==> config.mk <==
export PLATFORM = ihp-sg13g2
export DESIGN_NAME = extamp_rx
export DESIGN_NICKNAME = d
export VERILOG_FILES = /design/src/rtl/extamp_rx.sv
export SDC_FILE = /design/constraint.sdc
export NUM_CORES = 1
export LEC_CHECK = 0
export BUFFER_PORTS_ARGS = -buffer_cell sg13g2_buf_2
export CAP_MARGIN = 20
export CORE_ASPECT_RATIO = 1.2
export CORE_MARGIN = 24
export CORE_UTILIZATION = 57
export DETAILED_ROUTE_END_ITERATION = 8
export PLACE_DENSITY = 0.79
export SKIP_CTS_REPAIR_TIMING = 1
export SLEW_MARGIN = 10
export SYNTH_ARGS = -nofsm -noshare
export SYNTH_HDL_FRONTEND = slang
export SYNTH_SLANG_ARGS = --single-unit
==> constraint.sdc <==
create_clock -name clk -period 1.7 [get_ports clk]
set_input_delay 0.17 -clock clk [delete_from_list [all_inputs] [get_ports clk]]
set_output_delay 0.17 -clock clk [all_outputs]
set_load 0.01 [all_outputs]
==> src/rtl/extamp_rx.sv <==
// UART receiver (8N1) and "FA" + 11 digits + ";" frequency parser for the external-amplifier link.
// Define EXTAMP_RX_INV_EN for the inverted line (idle low, data inverted).
module extamp_rx #(
  parameter int unsigned CLKFREQ  = 76800000,
  parameter int unsigned BAUDRATE = 9600
) (
  input  logic        clk,
  input  logic        rst_n,
  input  logic        uart_rxd,
  output logic [31:0] freq,
  output logic        freq_valid,
  output logic        frame_err,
  output logic        cmd_err
);

  localparam int unsigned Div  = CLKFREQ / BAUDRATE;
  localparam int unsigned CntW = $clog2(Div);
  localparam logic [CntW-1:0] CntFull = CntW'(Div - 1);
  localparam logic [CntW-1:0] CntHalf = CntW'(Div / 2 - 1);

`ifdef EXTAMP_RX_INV_EN
  localparam logic LineIdle = 1'b0;
`else
  localparam logic LineIdle = 1'b1;
`endif

  typedef enum logic [1:0] {RxIdle, RxStart, RxData, RxStop} rx_state_e;
  typedef enum logic [1:0] {PIdle, PF, PDig, PSemi} p_state_e;

  logic [1:0]      sync_q;
  logic            rxl;
  rx_state_e       rx_state_q, rx_state_d;
  logic [CntW-1:0] cnt_q, cnt_d;
  logic [2:0]      bit_q, bit_d;
  logic [7:0]      shift_q, shift_d;
  logic            cnt_zero, stop_sample;
  logic            byte_stb_q, byte_stb_d, frame_err_q, frame_err_d;

  // Reset the synchronizer to the idle level so release never looks like a start edge.
  always_ff @(posedge clk or negedge rst_n) begin
    if (!rst_n) sync_q <= {2{LineIdle}};
    else        sync_q <= {sync_q[0], uart_rxd};
  end

`ifdef EXTAMP_RX_INV_EN
  assign rxl = ~sync_q[1];
`else
  assign rxl = sync_q[1];
`endif

  always_ff @(posedge clk or negedge rst_n) begin
    if (!rst_n) begin
      rx_state_q  <= RxIdle;
      cnt_q       <= '0;
      bit_q       <= '0;
      shift_q     <= '0;
      byte_stb_q  <= 1'b0;
      frame_err_q <= 1'b0;
    end else begin
      rx_state_q  <= rx_state_d;
      cnt_q       <= cnt_d;
      bit_q       <= bit_d;
      shift_q     <= shift_d;
      byte_stb_q  <= byte_stb_d;
      frame_err_q <= frame_err_d;
    end
  end

  assign cnt_zero = (cnt_q == '0);

  always_comb begin
    rx_state_d = rx_state_q;
    cnt_d      = cnt_zero ? cnt_q : cnt_q - CntW'(1);
    bit_d      = bit_q;
    shift_d    = shift_q;
    unique case (rx_state_q)
      RxIdle: begin
        if (!rxl) begin
          cnt_d      = CntHalf;
          rx_state_d = RxStart;
        end
      end
      RxStart: begin
        if (cnt_zero) begin
          if (rxl) begin
            rx_state_d = RxIdle;
          end else begin
            cnt_d      = CntFull;
            bit_d      = '0;
            rx_state_d = RxData;
          end
        end
      end
      RxData: begin
        if (cnt_zero) begin
          shift_d = {rxl, shift_q[7:1]};
          cnt_d   = CntFull;
          bit_d   = bit_q + 3'd1;
          if (bit_q == 3'd7) rx_state_d = RxStop;
        end
      end
      RxStop: begin
        if (cnt_zero) rx_state_d = RxIdle;
      end
      default: rx_state_d = RxIdle;
    endcase
  end

  always_comb begin
    stop_sample = (rx_state_q == RxStop) && cnt_zero;
    byte_stb_d  = stop_sample && rxl;
    frame_err_d = stop_sample && !rxl;
  end

  p_state_e    p_state_q, p_state_d, resync_state;
  logic [31:0] acc_q, acc_d, digit;
  logic [3:0]  n_q, n_d;
  logic        ovf_q, ovf_d;
  logic [31:0] freq_q, freq_d;
  logic        freq_valid_q, freq_valid_d, cmd_err_q, cmd_err_d;
  logic        is_digit, is_f, is_semi;

  assign is_digit     = (shift_q >= 8'h30) && (shift_q <= 8'h39);
  assign is_f         = (shift_q == 8'h46);
  assign is_semi      = (shift_q == 8'h3B);
  assign digit        = {28'd0, shift_q[3:0]};
  assign resync_state = is_f ? PF : PIdle;

  always_ff @(posedge clk or negedge rst_n) begin
    if (!rst_n) begin
      p_state_q    <= PIdle;
      acc_q        <= '0;
      n_q          <= '0;
      ovf_q        <= 1'b0;
      freq_q       <= '0;
      freq_valid_q <= 1'b0;
      cmd_err_q    <= 1'b0;
    end else begin
      p_state_q    <= p_state_d;
      acc_q        <= acc_d;
      n_q          <= n_d;
      ovf_q        <= ovf_d;
      freq_q       <= freq_d;
      freq_valid_q <= freq_valid_d;
      cmd_err_q    <= cmd_err_d;
    end
  end

  always_comb begin
    p_state_d = p_state_q;
    acc_d     = acc_q;
    n_d       = n_q;
    ovf_d     = ovf_q;
    if (frame_err_q) begin
      p_state_d = PIdle;
    end else if (byte_stb_q) begin
      unique case (p_state_q)
        PIdle: if (is_f) p_state_d = PF;
        PF: begin
          if (shift_q == 8'h41) begin
            p_state_d = PDig;
            acc_d     = '0;
            n_d       = '0;
            ovf_d     = 1'b0;
          end else begin
            p_state_d = resync_state;
          end
        end
        PDig: begin
          if (is_digit) begin
            acc_d = (acc_q << 3) + (acc_q << 1) + digit;
            n_d   = n_q + 4'd1;
            // Leading three digits must be zero to stay within 99,999,999.
            if (n_q < 4'd3 && digit != '0) ovf_d = 1'b1;
            if (n_q == 4'd10) p_state_d = PSemi;
          end else begin
            p_state_d = resync_state;
          end
        end
        PSemi:   p_state_d = is_semi ? PIdle : resync_state;
        default: p_state_d = PIdle;
      endcase
    end
  end

  always_comb begin
    freq_d       = freq_q;
    freq_valid_d = 1'b0;
    cmd_err_d    = 1'b0;
    if (byte_stb_q) begin
      unique case (p_state_q)
        PDig: cmd_err_d = !is_digit;
        PSemi: begin
          if (is_semi && !ovf_q) begin
            freq_d       = acc_q;
            freq_valid_d = 1'b1;
          end else begin
            cmd_err_d = 1'b1;
          end
        end
        default: ;
      endcase
    end
  end

  assign freq       = freq_q;
  assign freq_valid = freq_valid_q;
  assign cmd_err    = cmd_err_q;
  assign frame_err  = frame_err_q;

endmodule

==> results of run 1 <==
-- state kept, by name (all words and copies together) (netlist names) --
name and count:
rx_state_q 2, freq_valid 1, ovf_q 1, sync_q 2
frame_err 1, bit_q 3, freq 32, cmd_err 1
n_q 4, acc_q 32, byte_stb_q 1, p_state_q 2
shift_q 8, cnt_q 13
-- routing by layer --
layer | track usage, % | vias to the layer above
Metal1 | - | 4439
Metal2 | 25.4 | 3961
Metal3 | 13.6 | 436
Metal4 | 0.389 | 0
Metal5 | 0 | -
-- power by group through the flow --
stage / Combinational (W) / Clock (W) / Sequential, W
floorplan: 0.0000996 / 0 / 0.00345
global placement: 0.000182 / 0 / 0.00344
detailed placement: 0.000196 / 0 / 0.00345
CTS: 0.000203 / 0.00226 / 0.00342
global route: 0.000227 / 0.00234 / 0.00342
finish: 0.000206 / 0.00224 / 0.00342
-- metrics by stage --
stage | TNS, ps | utilization [%] | setup WS [ps] | instance area, um^2 | total power [W]
finish | -6420 | 74.6 | -388 | 18500 | 0.00587
global route | -11130 | 74.6 | -473 | 18500 | 0.00599
global placement | -4300 | 68.1 | -368 | 16900 | 0.00362
floorplan | -1380 | - | -125 | 14700 | 0.00355
CTS | -9920 | 71.5 | -371 | 17800 | 0.00588
detailed placement | -7230 | 68.1 | -361 | 16900 | 0.00364
-- worst max path at each step --
stage / startpoint / to / slack (ps)
after floorplan: cnt_q[0] / shift_q[1] / -120
after global placement: acc_q[3] / acc_q[25] / -370
after detailed placement: acc_q[12] / acc_q[30] / -360
after CTS: acc_q[3] / acc_q[31] / -370
after global routing: acc_q[3] / acc_q[4] / -470
final: acc_q[2] / acc_q[29] / -390
-- cell type report --
| type | count | area share [%] |
|---|---|---|
| inverter | 45 | 1.32 |
| multi-input combinational | 809 | 45.8 |
| clock inverter | 9 | 0.265 |
| clock buffer | 23 | 4.28 |
| timing repair buffer | 445 | 20.9 |
| sequential | 103 | 27.4 |
-- cells in the mapped netlist (18+ instances only) --
master | n | area share [%]
mux2_1 | 45 | 5.6
nor2b_1 | 30 | 1.9
a21oi_1 | 73 | 4.5
or2_1 | 18 | 1.1
o21ai_1 | 151 | 9.3
nand3_1 | 31 | 1.9
inv_1 | 45 | 1.7
nand2b_1 | 38 | 2.4
a22oi_1 | 24 | 1.8
xnor2_1 | 54 | 5.3
a21o_1 | 21 | 1.8
buf_2 | 32 | 2.0
buf_1 | 50 | 2.5
nor2_1 | 64 | 3.2
dfrbpq_1 | 103 | 34
nor3_1 | 26 | 1.6
xor2_1 | 26 | 2.6
nand2_1 | 106 | 5.3
and2_1 | 26 | 1.6
-- logic make-up after synthesis --
kind of cell              count (synthesis)
muxes                                    45
and+or+nand+nor                         397
DFF                                     103
xor gates and xnor gates                 80
AOI/OAI and AO/OA                       287
buffers and inverters                   150
==> key figures, run 1 <==
Run status
  • Outcome: finished with violations
  • Violations in the final reports: fanout limit, setup timing

Logic synthesis
  • Sequential cell area fraction in the yosys report: 34.4%
  • Xor/xnor share of the synthesized area: under 10%
  • Synth Area per Inst: 13.8 um^2
  • Compound-gate portion of the synthesized area: about a fifth
  • Synthesized Nets: 1065
  • Synth Instances: 1062
  • Combined area of all synthesized cells: 0.0147 mm^2
  • Share of synthesized cell area in and, or, nand and nor gates: a little under a quarter
  • Count of different cell masters after synthesis: 36
  • Share of synthesized area spent on multiplexers: 5.57%
  • Main synth FF type: dfrbpq_1
  • Combinational family with the most area after synthesis: simple AND/OR/NAND/NOR gates
  • Total of flip-flops plus latches after synthesis: roughly 100
  • Count of synthesis-stage warnings from yosys: 1

Global routing
  • Maximum number of pins on one net before global-route repair: 17
  • Wire length of the first global-routing pass: 49.9 mm
  • Aggregate global-route resource usage: 9.56%
  • Total congestion overflow after global routing: 0
  • Via count of the first global-routing pass: 8010
  • Antenna violations before repair: 0

Finish
  • Most common cell after layout, fill and taps aside: buf_1
  • Most frequent cells in the layout: buf_1, o21ai_1, nand2_1
  • Area of the multi-input gates: 0.00849 mm^2
  • Sequential cell area: between 0.005 and 0.006 mm^2
  • Filler cells: 1107
  • Number of antenna diodes: 0
  • Total Nets Final: 1424
  • Final standard cell count with taps included and fillers excluded: 1434
  • Fraction of layout instances using a drive strength above 1: 13.4%
  • P&R area growth vs syn: 26.3%

Floorplanning
  • Full die area: 0.0435 mm^2
  • Total number of tap cells: 0
  • DIE HEIGHT: 224 um
  • Starting Density: 59.0%
  • Number of rows in the core area: 45
  • Floorplan die width: 194 um
  • Top Ports: 38
  • Core area: 0.0248 mm^2

Power
  • Power share of the sequential group: 58.2%
  • Clock group share of total power: 38.2%
  • Power share of the combinational group: 3.5%
  • Int Pwr: around 0.0049 W
  • Switch Pwr: between 0.0009 and 0.001 W
  • Standby leakage power: 527 nW
  • Net switching fraction of the power: 15.9%
  • Maximum vdd drop: 11.0 mV
  • Power density of the placed cells: 317 mW/mm^2

Placed design
  • Final weighted congestion in routability-driven placement: 0.473
  • Half-perimeter wire length of the detailed placement result: 24.5 mm
  • Inst Count DP: 1350
  • Count of port buffers added during placement: 37

Routing
  • Average vias per placed instance: slightly above 6
  • Detailed Route WL: 33.2 mm
  • Violation count after the first detailed-routing iteration: 624
  • Top routing layer in use: Metal4
  • Count of vias placed by the detailed router: 8836
  • Number of design rule violations left after detail routing: 0
  • Detail Route Antenna Nets: 0
  • Length of routed Metal4 wiring: ~2.8 mm
  • Number of detailed-routing iterations run before antenna repair: 5
  • Metal3 layer wire length in the routed design: 12.6 mm
  • Wire length per cell after detailed routing: 23.1 um
  • Routed Metal2 length: 17.7 mm

Setup path
  • Number of buffers and inverters on the critical path: 4
  • Logic depth of the worst register-to-register path: 14
  • Delay of the slowest cell on the worst path: 240 ps
  • Slowest cell on the critical path: xor2_1
  • Critical Path RT: roughly 1900 ps
  • Crit-path most repeated cell: a221oi_1
  • CP Data Arrival Time: 2260 ps
  • Flop-to-flop setup slack: -390 ps
  • Worst path top cell family by delay: compound AO/OA/AOI/OAI gates
  • Category of the critical setup timing path: reg2reg
  • Critical path launch point type: register
  • Crit path depth: 14
  • Start of the worst register-to-register path: acc_q[2]
  • Maximum fanout along the worst path: 5
  • Critical R2R Capture: acc_q[29]
  • Critical Path, Cell by Cell: xor2_1 -> nor4_2 -> a221oi_1 -> nor2_2 -> o21ai_1 -> buf_2 -> a221oi_1 -> buf_8 -> a221oi_1 -> buf_1 -> nand2_1 -> buf_1 -> xor2_1 -> o21ai_1
  • Worst setup EP type: register

Clock network
  • Number of levels the H-tree was split into: 4
  • CTS Root Cell: buf_8
  • Clock latency on the worst-skew pair: 310 ps
  • Clock sinks: 103
  • Cts bufs inserted: 17
  • Max clock buf depth: 2
  • Clock-pin transition on the worst setup and hold timing paths: 30 ps
  • TritonCTS clock tree: done

Flow run
  • Max capacitance violation total: 0

Timing
  • Number of hold violations in the final report: 0
  • Unrepaired setup endpoints after global routing: true
  • Slew Viols, Final: 0
  • Share of the clock period used by the worst path after layout: 123%
  • Tightest Pin Transition: 294 ps
  • Crit path setup slack, layout: -388 ps
  • Fin Hold WS: 193 ps
  • Fmax: around 480 MHz
  • Worst-case headroom to the max-slew limit: 88.3%
  • Worst clock skew: 5.17 ps
  • Post-route minimum period: around 2100 ps
  • # setup viols final: 41
  • Number of max-fanout violations in the final report: 1

Worst hold path
  • Number of cells on the worst hold path: 0
  • Origin of the worst min-delay path: sync_q[0]
  • Worst min-delay path class: reg2reg
  • Capture endpoint of the worst hold path: sync_q[1]
Power figures use the tool's default switching activity.
==> run 2: changes to the inputs <==
--- a/config.mk
+++ b/config.mk
@@ -7,11 +7,14 @@
 export LEC_CHECK = 0
 export BUFFER_PORTS_ARGS = -buffer_cell sg13g2_buf_2
 export CAP_MARGIN = 20
+export CELL_PAD_IN_SITES_DETAIL_PLACEMENT = 1
+export CELL_PAD_IN_SITES_GLOBAL_PLACEMENT = 1
 export CORE_ASPECT_RATIO = 1.2
 export CORE_MARGIN = 24
-export CORE_UTILIZATION = 57
+export CORE_UTILIZATION = 45
 export DETAILED_ROUTE_END_ITERATION = 8
-export PLACE_DENSITY = 0.79
+export PLACE_DENSITY_LB_ADDON = 0.1
+export SETUP_SLACK_MARGIN = 0.3
 export SKIP_CTS_REPAIR_TIMING = 1
 export SLEW_MARGIN = 10
 export SYNTH_ARGS = -nofsm -noshare
==> key figures, run 2 (same netlist as run 1, synthesis figures left out) <==
Timing
  • # setup viols final: 40 (-2.4%)
  • Number of max-fanout violations in the final report: 1 (unchanged)
  • Share of the clock period used by the worst path after layout: 117% (-6.2 points)
  • Worst clock skew: 10.2 ps (+5.05 ps)
  • Crit path setup slack, layout: -282 ps (+106 ps)
  • Fmax: 504 MHz (+5.3%)
  • Worst-case headroom to the max-slew limit: 89.9% (+1.6 points)
  • Slew Viols, Final: 0 (unchanged)
  • Unrepaired setup endpoints after global routing: true
  • Number of hold violations in the final report: 0 (unchanged)
  • Post-route minimum period: 1980 ps (-106 ps)
  • Tightest Pin Transition: 253 ps (-40.9 ps)

Finish
  • Filler cells: 2313 (+110%)
  • P&R area growth vs syn: 31.8%
  • Final standard cell count with taps included and fillers excluded: 1477 (+3.0%)
  • Sequential cell area: 0.00508 mm^2 (+0.25%)
  • Number of antenna diodes: 0 (unchanged)
  • Fraction of layout instances using a drive strength above 1: 17.2% (+3.8 points)
  • Total Nets Final: 1467 (+3.0%)
  • Area of the multi-input gates: 0.00855 mm^2 (+0.71%)
  • Most frequent cells in the layout: buf_1, o21ai_1, nand2_1
  • Most common cell after layout, fill and taps aside: buf_1
  • Utilization of the core after routing: 60.9% (-14 points)

Clock network
  • Clock sinks: 103 (unchanged)
  • CTS Root Cell: buf_8
  • Clock-pin transition on the worst setup and hold timing paths: 30 ps (about the same)
  • TritonCTS clock tree: done
  • Cts bufs inserted: 17 (unchanged)
  • Max clock buf depth: 2 (unchanged)
  • Number of levels the H-tree was split into: 4 (unchanged)
  • Clock latency on the worst-skew pair: 310 ps (about the same)

Global routing
  • Maximum number of pins on one net before global-route repair: 17 (unchanged)
  • Aggregate global-route resource usage: 9.30% (-0.26 points)
  • Total congestion overflow after global routing: 0 (unchanged)
  • Wire length of the first global-routing pass: 58.0 mm (+16%)
  • Antenna violations before repair: 0 (unchanged)
  • Via count of the first global-routing pass: 8800 (+9.9%)

Routing
  • Length of routed Metal4 wiring: 1.57 mm (-44%)
  • Metal3 layer wire length in the routed design: 14.2 mm (+13%)
  • Routed Metal2 length: 22.1 mm (+24%)
  • Violation count after the first detailed-routing iteration: 564 (-9.6%)
  • Number of design rule violations left after detail routing: 0 (unchanged)
  • Number of detailed-routing iterations run before antenna repair: 5 (unchanged)
  • Count of vias placed by the detailed router: 8896 (+0.68%)
  • Average vias per placed instance: 6.02 (-2.3%)
  • Detail Route Antenna Nets: 0 (unchanged)
  • Detailed Route WL: 37.9 mm (+14%)
  • Wire length per cell after detailed routing: 25.7 um (+11%)

Placed design
  • Count of port buffers added during placement: 37 (unchanged)
  • Final weighted congestion in routability-driven placement: 0.481 (+1.6%)
  • Inst Count DP: 1384 (+2.5%)
  • Half-perimeter wire length of the detailed placement result: 28.5 mm (+16%)

Power
  • Standby leakage power: 734 nW (+39%)
  • Power share of the sequential group: 58.0% (-0.2 points)
  • Int Pwr: 0.00494 W (about the same)
  • Power share of the combinational group: 3.5% (about the same)
  • Net switching fraction of the power: 16.1% (+0.20 points)
  • Maximum vdd drop: 9.42 mV (-15%)
  • Clock group share of total power: 38.5% (+0.3 points)
  • Power density of the placed cells: 305 mW/mm^2 (-3.8%)
  • Switch Pwr: 0.000950 W (+1.6%)

Run status
  • Outcome: finished with violations
  • Violations in the final reports: fanout limit, setup timing

Floorplanning
  • DIE HEIGHT: 246 um (+9.9%)
  • Full die area: 0.0523 mm^2 (+20%)
  • Starting Density: 46.2% (-13 points)
  • Core area: 0.0317 mm^2 (+28%)
  • Number of rows in the core area: 51 (+13%)
  • Total number of tap cells: 0 (unchanged)
  • Floorplan die width: 213 um (+9.4%)
  • Top Ports: 38 (unchanged)

Setup path
  • CP Data Arrival Time: 2170 ps (-90 ps)
  • Category of the critical setup timing path: reg2reg
  • Maximum fanout along the worst path: 3 (-2)
  • Critical Path RT: 1890 ps (about the same)
  • Worst setup EP type: register
  • Flop-to-flop setup slack: -280 ps (+110 ps)
  • Critical path launch point type: register

Worst hold path
  • Worst min-delay path class: reg2reg

Flow run
  • Max capacitance violation total: 0 (unchanged)
-- run 2: cell count changes in the layout (fill, tap and decap cells not counted), sizes merged --
| cell | before | now |
|---|---|---|
| buf | 467 | 510 |
-- run 2: layout make-up --
class / count / area share, %
clock buffer: 23 / 4.11
clock inverter: 9 / 0.254
inverter: 45 / 1.30
multi-input combinational: 809 / 44.2
sequential: 103 / 26.3
timing repair buffer: 488 / 23.8
-- run 2: per-layer routing --
layer | vias up | part of all wire [%] | global-route usage (%)
Metal1 | 4525 | - | -
Metal2 | 4136 | 58 | 25.6
Metal3 | 233 | 38 | 12.9
Metal4 | 2 | 4.1 | 0
Metal5 | - | 0.079 | 0
-- run 2: power by group through the flow --
stage	logic, W	registers, W	clock network [W]
finish	0.000207	0.00342	0.00227
global route	0.000234	0.00342	0.00243
CTS	0.000199	0.00341	0.00232
detailed placement	0.000197	0.00345	0
global placement	0.000183	0.00344	0
floorplan	0.0000999	0.00345	0
-- run 2: worst paths after layout --
path / startpoint / endpoint / cells after the start
worst max-delay path: acc_q[14] / acc_q[31] / 14
worst min-delay path: sync_q[0] / sync_q[1] / 0
worst max register to register: acc_q[14] / acc_q[31] / 14
worst min register to register: sync_q[0] / sync_q[1] / 0
max in group asynchronous: rst_n / acc_q[31] / 4
min in group asynchronous: rst_n / acc_q[30] / 2
-- run 2: worst max-delay path, cell delays in order (launching register included) --
cell	delay, ps
dfrbpq_2	190
buf_1	80
o21ai_1	120
a21oi_2	100
nor4_2	230
nor2b_1	150
and4_1	150
a221oi_1	100
buf_8	120
buf_8	70
a21o_1	110
a22oi_1	110
nand3b_1	160
or2_1	140
nand4_1	40
-- run 2: through the flow --
step | area, um^2 | setup TNS [ps] | hold slack [ps] | worst slack, ps | power (W)
after floorplan | 14800 | -1380 | 184 | -125 | 0.00355
after global placement | 17200 | -5280 | 186 | -363 | 0.00362
after detailed placement | 17300 | -7440 | 188 | -471 | 0.00364
after CTS | 18100 | -8760 | -57.2 | -479 | 0.00593
after global routing | 19300 | -11080 | 201 | -413 | 0.00608
final | 19300 | -5330 | 196 | -282 | 0.00589
==> run 3: changes to the inputs <==
--- a/config.mk
+++ b/config.mk
@@ -11,7 +11,7 @@
 export CELL_PAD_IN_SITES_GLOBAL_PLACEMENT = 1
 export CORE_ASPECT_RATIO = 1.2
 export CORE_MARGIN = 24
-export CORE_UTILIZATION = 45
+export CORE_UTILIZATION = 53
 export DETAILED_ROUTE_END_ITERATION = 8
 export PLACE_DENSITY_LB_ADDON = 0.1
 export SETUP_SLACK_MARGIN = 0.3
==> constraint.sdc (replaced) <==
create_clock -name clk -period 2.4 [get_ports clk]
set_input_delay 0.24 -clock clk [delete_from_list [all_inputs] [get_ports clk]]
set_output_delay 0.24 -clock clk [all_outputs]
set_load 0.01 [all_outputs]
==> key figures, run 3 (same netlist as run 1, synthesis figures left out) <==
Setup path
  • Crit-path most repeated cell: o21ai_1
  • Worst setup EP type: register
  • Slowest cell on the critical path: o21ai_1
  • Critical Path RT: 2580 ps (+690 ps)
  • CP Data Arrival Time: 2270 ps (+100 ps)
  • Category of the critical setup timing path: reg2reg
  • Critical Path, Cell by Cell: buf_2 -> nor2b_2 -> a22oi_1 -> o21ai_1 -> o21ai_1 -> o21ai_1 -> buf_1 -> nand3_1 -> and2_1 -> o21ai_1 -> a221oi_1 -> mux2_1 -> mux2_1
  • Maximum fanout along the worst path: 7 (+4)
  • Critical path launch point type: register
  • Delay of the slowest cell on the worst path: 220 ps (about the same)

Placed design
  • Area after DPL: 0.0149 mm^2 (-13%)
  • Final weighted congestion in routability-driven placement: 0.463 (-3.8%)
  • Count of port buffers added during placement: 37 (unchanged)
  • Half-perimeter wire length of the detailed placement result: 24.4 mm (-15%)

Floorplanning
  • Full die area: 0.0460 mm^2 (-12%)
  • Top Ports: 38 (unchanged)
  • Core area: 0.0269 mm^2 (-15%)
  • Floorplan die width: 200 um (-6.1%)
  • Number of rows in the core area: 47 (-7.8%)
  • DIE HEIGHT: 230 um (-6.3%)
  • Total number of tap cells: 0 (unchanged)
  • Starting Density: 54.4% (+8.2 points)

Power
  • Sum of internal, switching and leakage power: 0.00410 W (-30%)
  • Power density of the placed cells: 248 mW/mm^2 (-19%)
  • Maximum vdd drop: 5.04 mV (-46%)
  • Standby leakage power: 612 nW (-17%)

Clock network
  • Cts bufs inserted: 17 (unchanged)
  • Number of levels the H-tree was split into: 4 (unchanged)
  • Max clock buf depth: 2 (unchanged)
  • Clock sinks: 103 (unchanged)
  • CTS Root Cell: buf_8
  • Clock latency on the worst-skew pair: 300 ps (about the same)
  • Clock-pin transition on the worst setup and hold timing paths: 30 ps (about the same)
  • TritonCTS clock tree: done

Routing
  • Detailed Route WL: 33.6 mm (-11%)
  • Detail Route Antenna Nets: 0 (unchanged)
  • Wire length per cell after detailed routing: 27.9 um (+8.9%)
  • Number of detailed-routing iterations run before antenna repair: 5 (unchanged)
  • Violation count after the first detailed-routing iteration: 459 (-19%)
  • Average vias per placed instance: 6.53 (+8.4%)
  • Count of vias placed by the detailed router: 7859 (-12%)
  • Number of design rule violations left after detail routing: 0 (unchanged)

Timing
  • Fmax: 479 MHz (-5.1%)
  • Tightest Pin Transition: 321 ps (+67.3 ps)
  • Fin Setup TNS: 0 ps (+5330 ps)
  • Worst clock skew: 5.19 ps (-5.02 ps)
  • Number of hold violations in the final report: 0 (unchanged)
  • # setup viols final: 0 (-100%)
  • Slew Viols, Final: 0 (unchanged)
  • Post-route minimum period: 2090 ps (+107 ps)
  • Worst-case headroom to the max-slew limit: 87.2% (-2.7 points)
  • Share of the clock period used by the worst path after layout: 87.0% (-30 points)
  • Fin Hold WS: 40.4 ps (-156 ps)
  • Number of max-fanout violations in the final report: 1 (unchanged)
  • Unrepaired setup endpoints after global routing: true

Global routing
  • Total congestion overflow after global routing: 0 (unchanged)
  • Wire length of the first global-routing pass: 50.7 mm (-13%)
  • Maximum number of pins on one net before global-route repair: 17 (unchanged)
  • Aggregate global-route resource usage: 9.37% (+0.075 points)
  • Via count of the first global-routing pass: 7737 (-12%)
  • Antenna violations before repair: 0 (unchanged)

Finish
  • Total Nets Final: 1200 (-18%)
  • Sequential cell area: 0.00508 mm^2 (about the same)
  • Most frequent cells in the layout: o21ai_1, buf_1, nand2_1
  • P&R area growth vs syn: 13.2%
  • Fraction of layout instances using a drive strength above 1: 15.0% (-2.2 points)
  • Area of the multi-input gates: 0.00844 mm^2 (-1.2%)
  • Filler cells: 1886 (-18%)
  • Number of antenna diodes: 0 (unchanged)
  • Post-route standard cell area excluding fillers: 0.0166 mm^2 (-14%)
  • Most common cell after layout, fill and taps aside: o21ai_1
  • Utilization of the core after routing: 61.5% (+0.69 points)

Run status
  • Violations in the final reports: fanout limit
  • Outcome: finished with violations

Worst hold path
  • Worst min-delay path class: in2reg

Flow run
  • Max capacitance violation total: 0 (unchanged)
[run 3: changes by cell type in the layout (fill, tap and decap cells not counted), sizes merged]
cell,change
dlygate4sd3,-1
buf,-272
[run 3: path summary, 6_finish.rpt]
path | start | to | slack (ps) | cells past startpoint
max | acc_q[0] | acc_q[14] | 310 | 13
max reg2reg | acc_q[0] | acc_q[14] | 310 | 13
max in group asynchronous | rst_n | freq[25] | 1630 | 4
min in group asynchronous | rst_n | freq[9] | 180 | 1
min reg2reg | sync_q[0] | sync_q[1] | 200 | 0
min | uart_rxd | sync_q[0] | 40 | 2
[run 3: area by class of cell]
| type | count | share of cell area, % |
|---|---|---|
| sequential | 103 | 30.6 |
| inverter | 45 | 1.50 |
| multi-input combinational | 809 | 50.9 |
| clock buffer | 17 | 4.52 |
| clock inverter | 9 | 0.295 |
| timing repair buffer | 221 | 12.1 |
[run 3: worst max-delay path: cells and delay by family (launching register included)]
kind,cells,cell delay (ps)
AOI/OAI and AO/OA,6,790
and+or+nand+nor,3,420
muxes,2,290
buffers and inverters,2,270
DFF,1,210
[run 3: per-layer routing]
layer / routed length (um) / GRT usage, % / vias up
Metal3: 13400 / 13.1 / 187
Metal2: 18800 / 25.5 / 3702
Metal4: 1430 / 0.291 / 0
Metal1: - / - / 3970
Metal5: 0 / 0 / -
[run 3: metrics by stage]
stage                     std cells  worst slack [ps]
after floorplan                1062               525
after global placement         1122               213
after detailed placement       1122               174
after CTS                      1148               160
after global routing           1204               191
final                          1204               311
[run 3: where the power goes]
group          switching (W)  total, W  internal (W)
sequential         0.0000364   0.00243       0.00239
clock               0.000557   0.00157       0.00101
combinational      0.0000594  0.000110     0.0000500
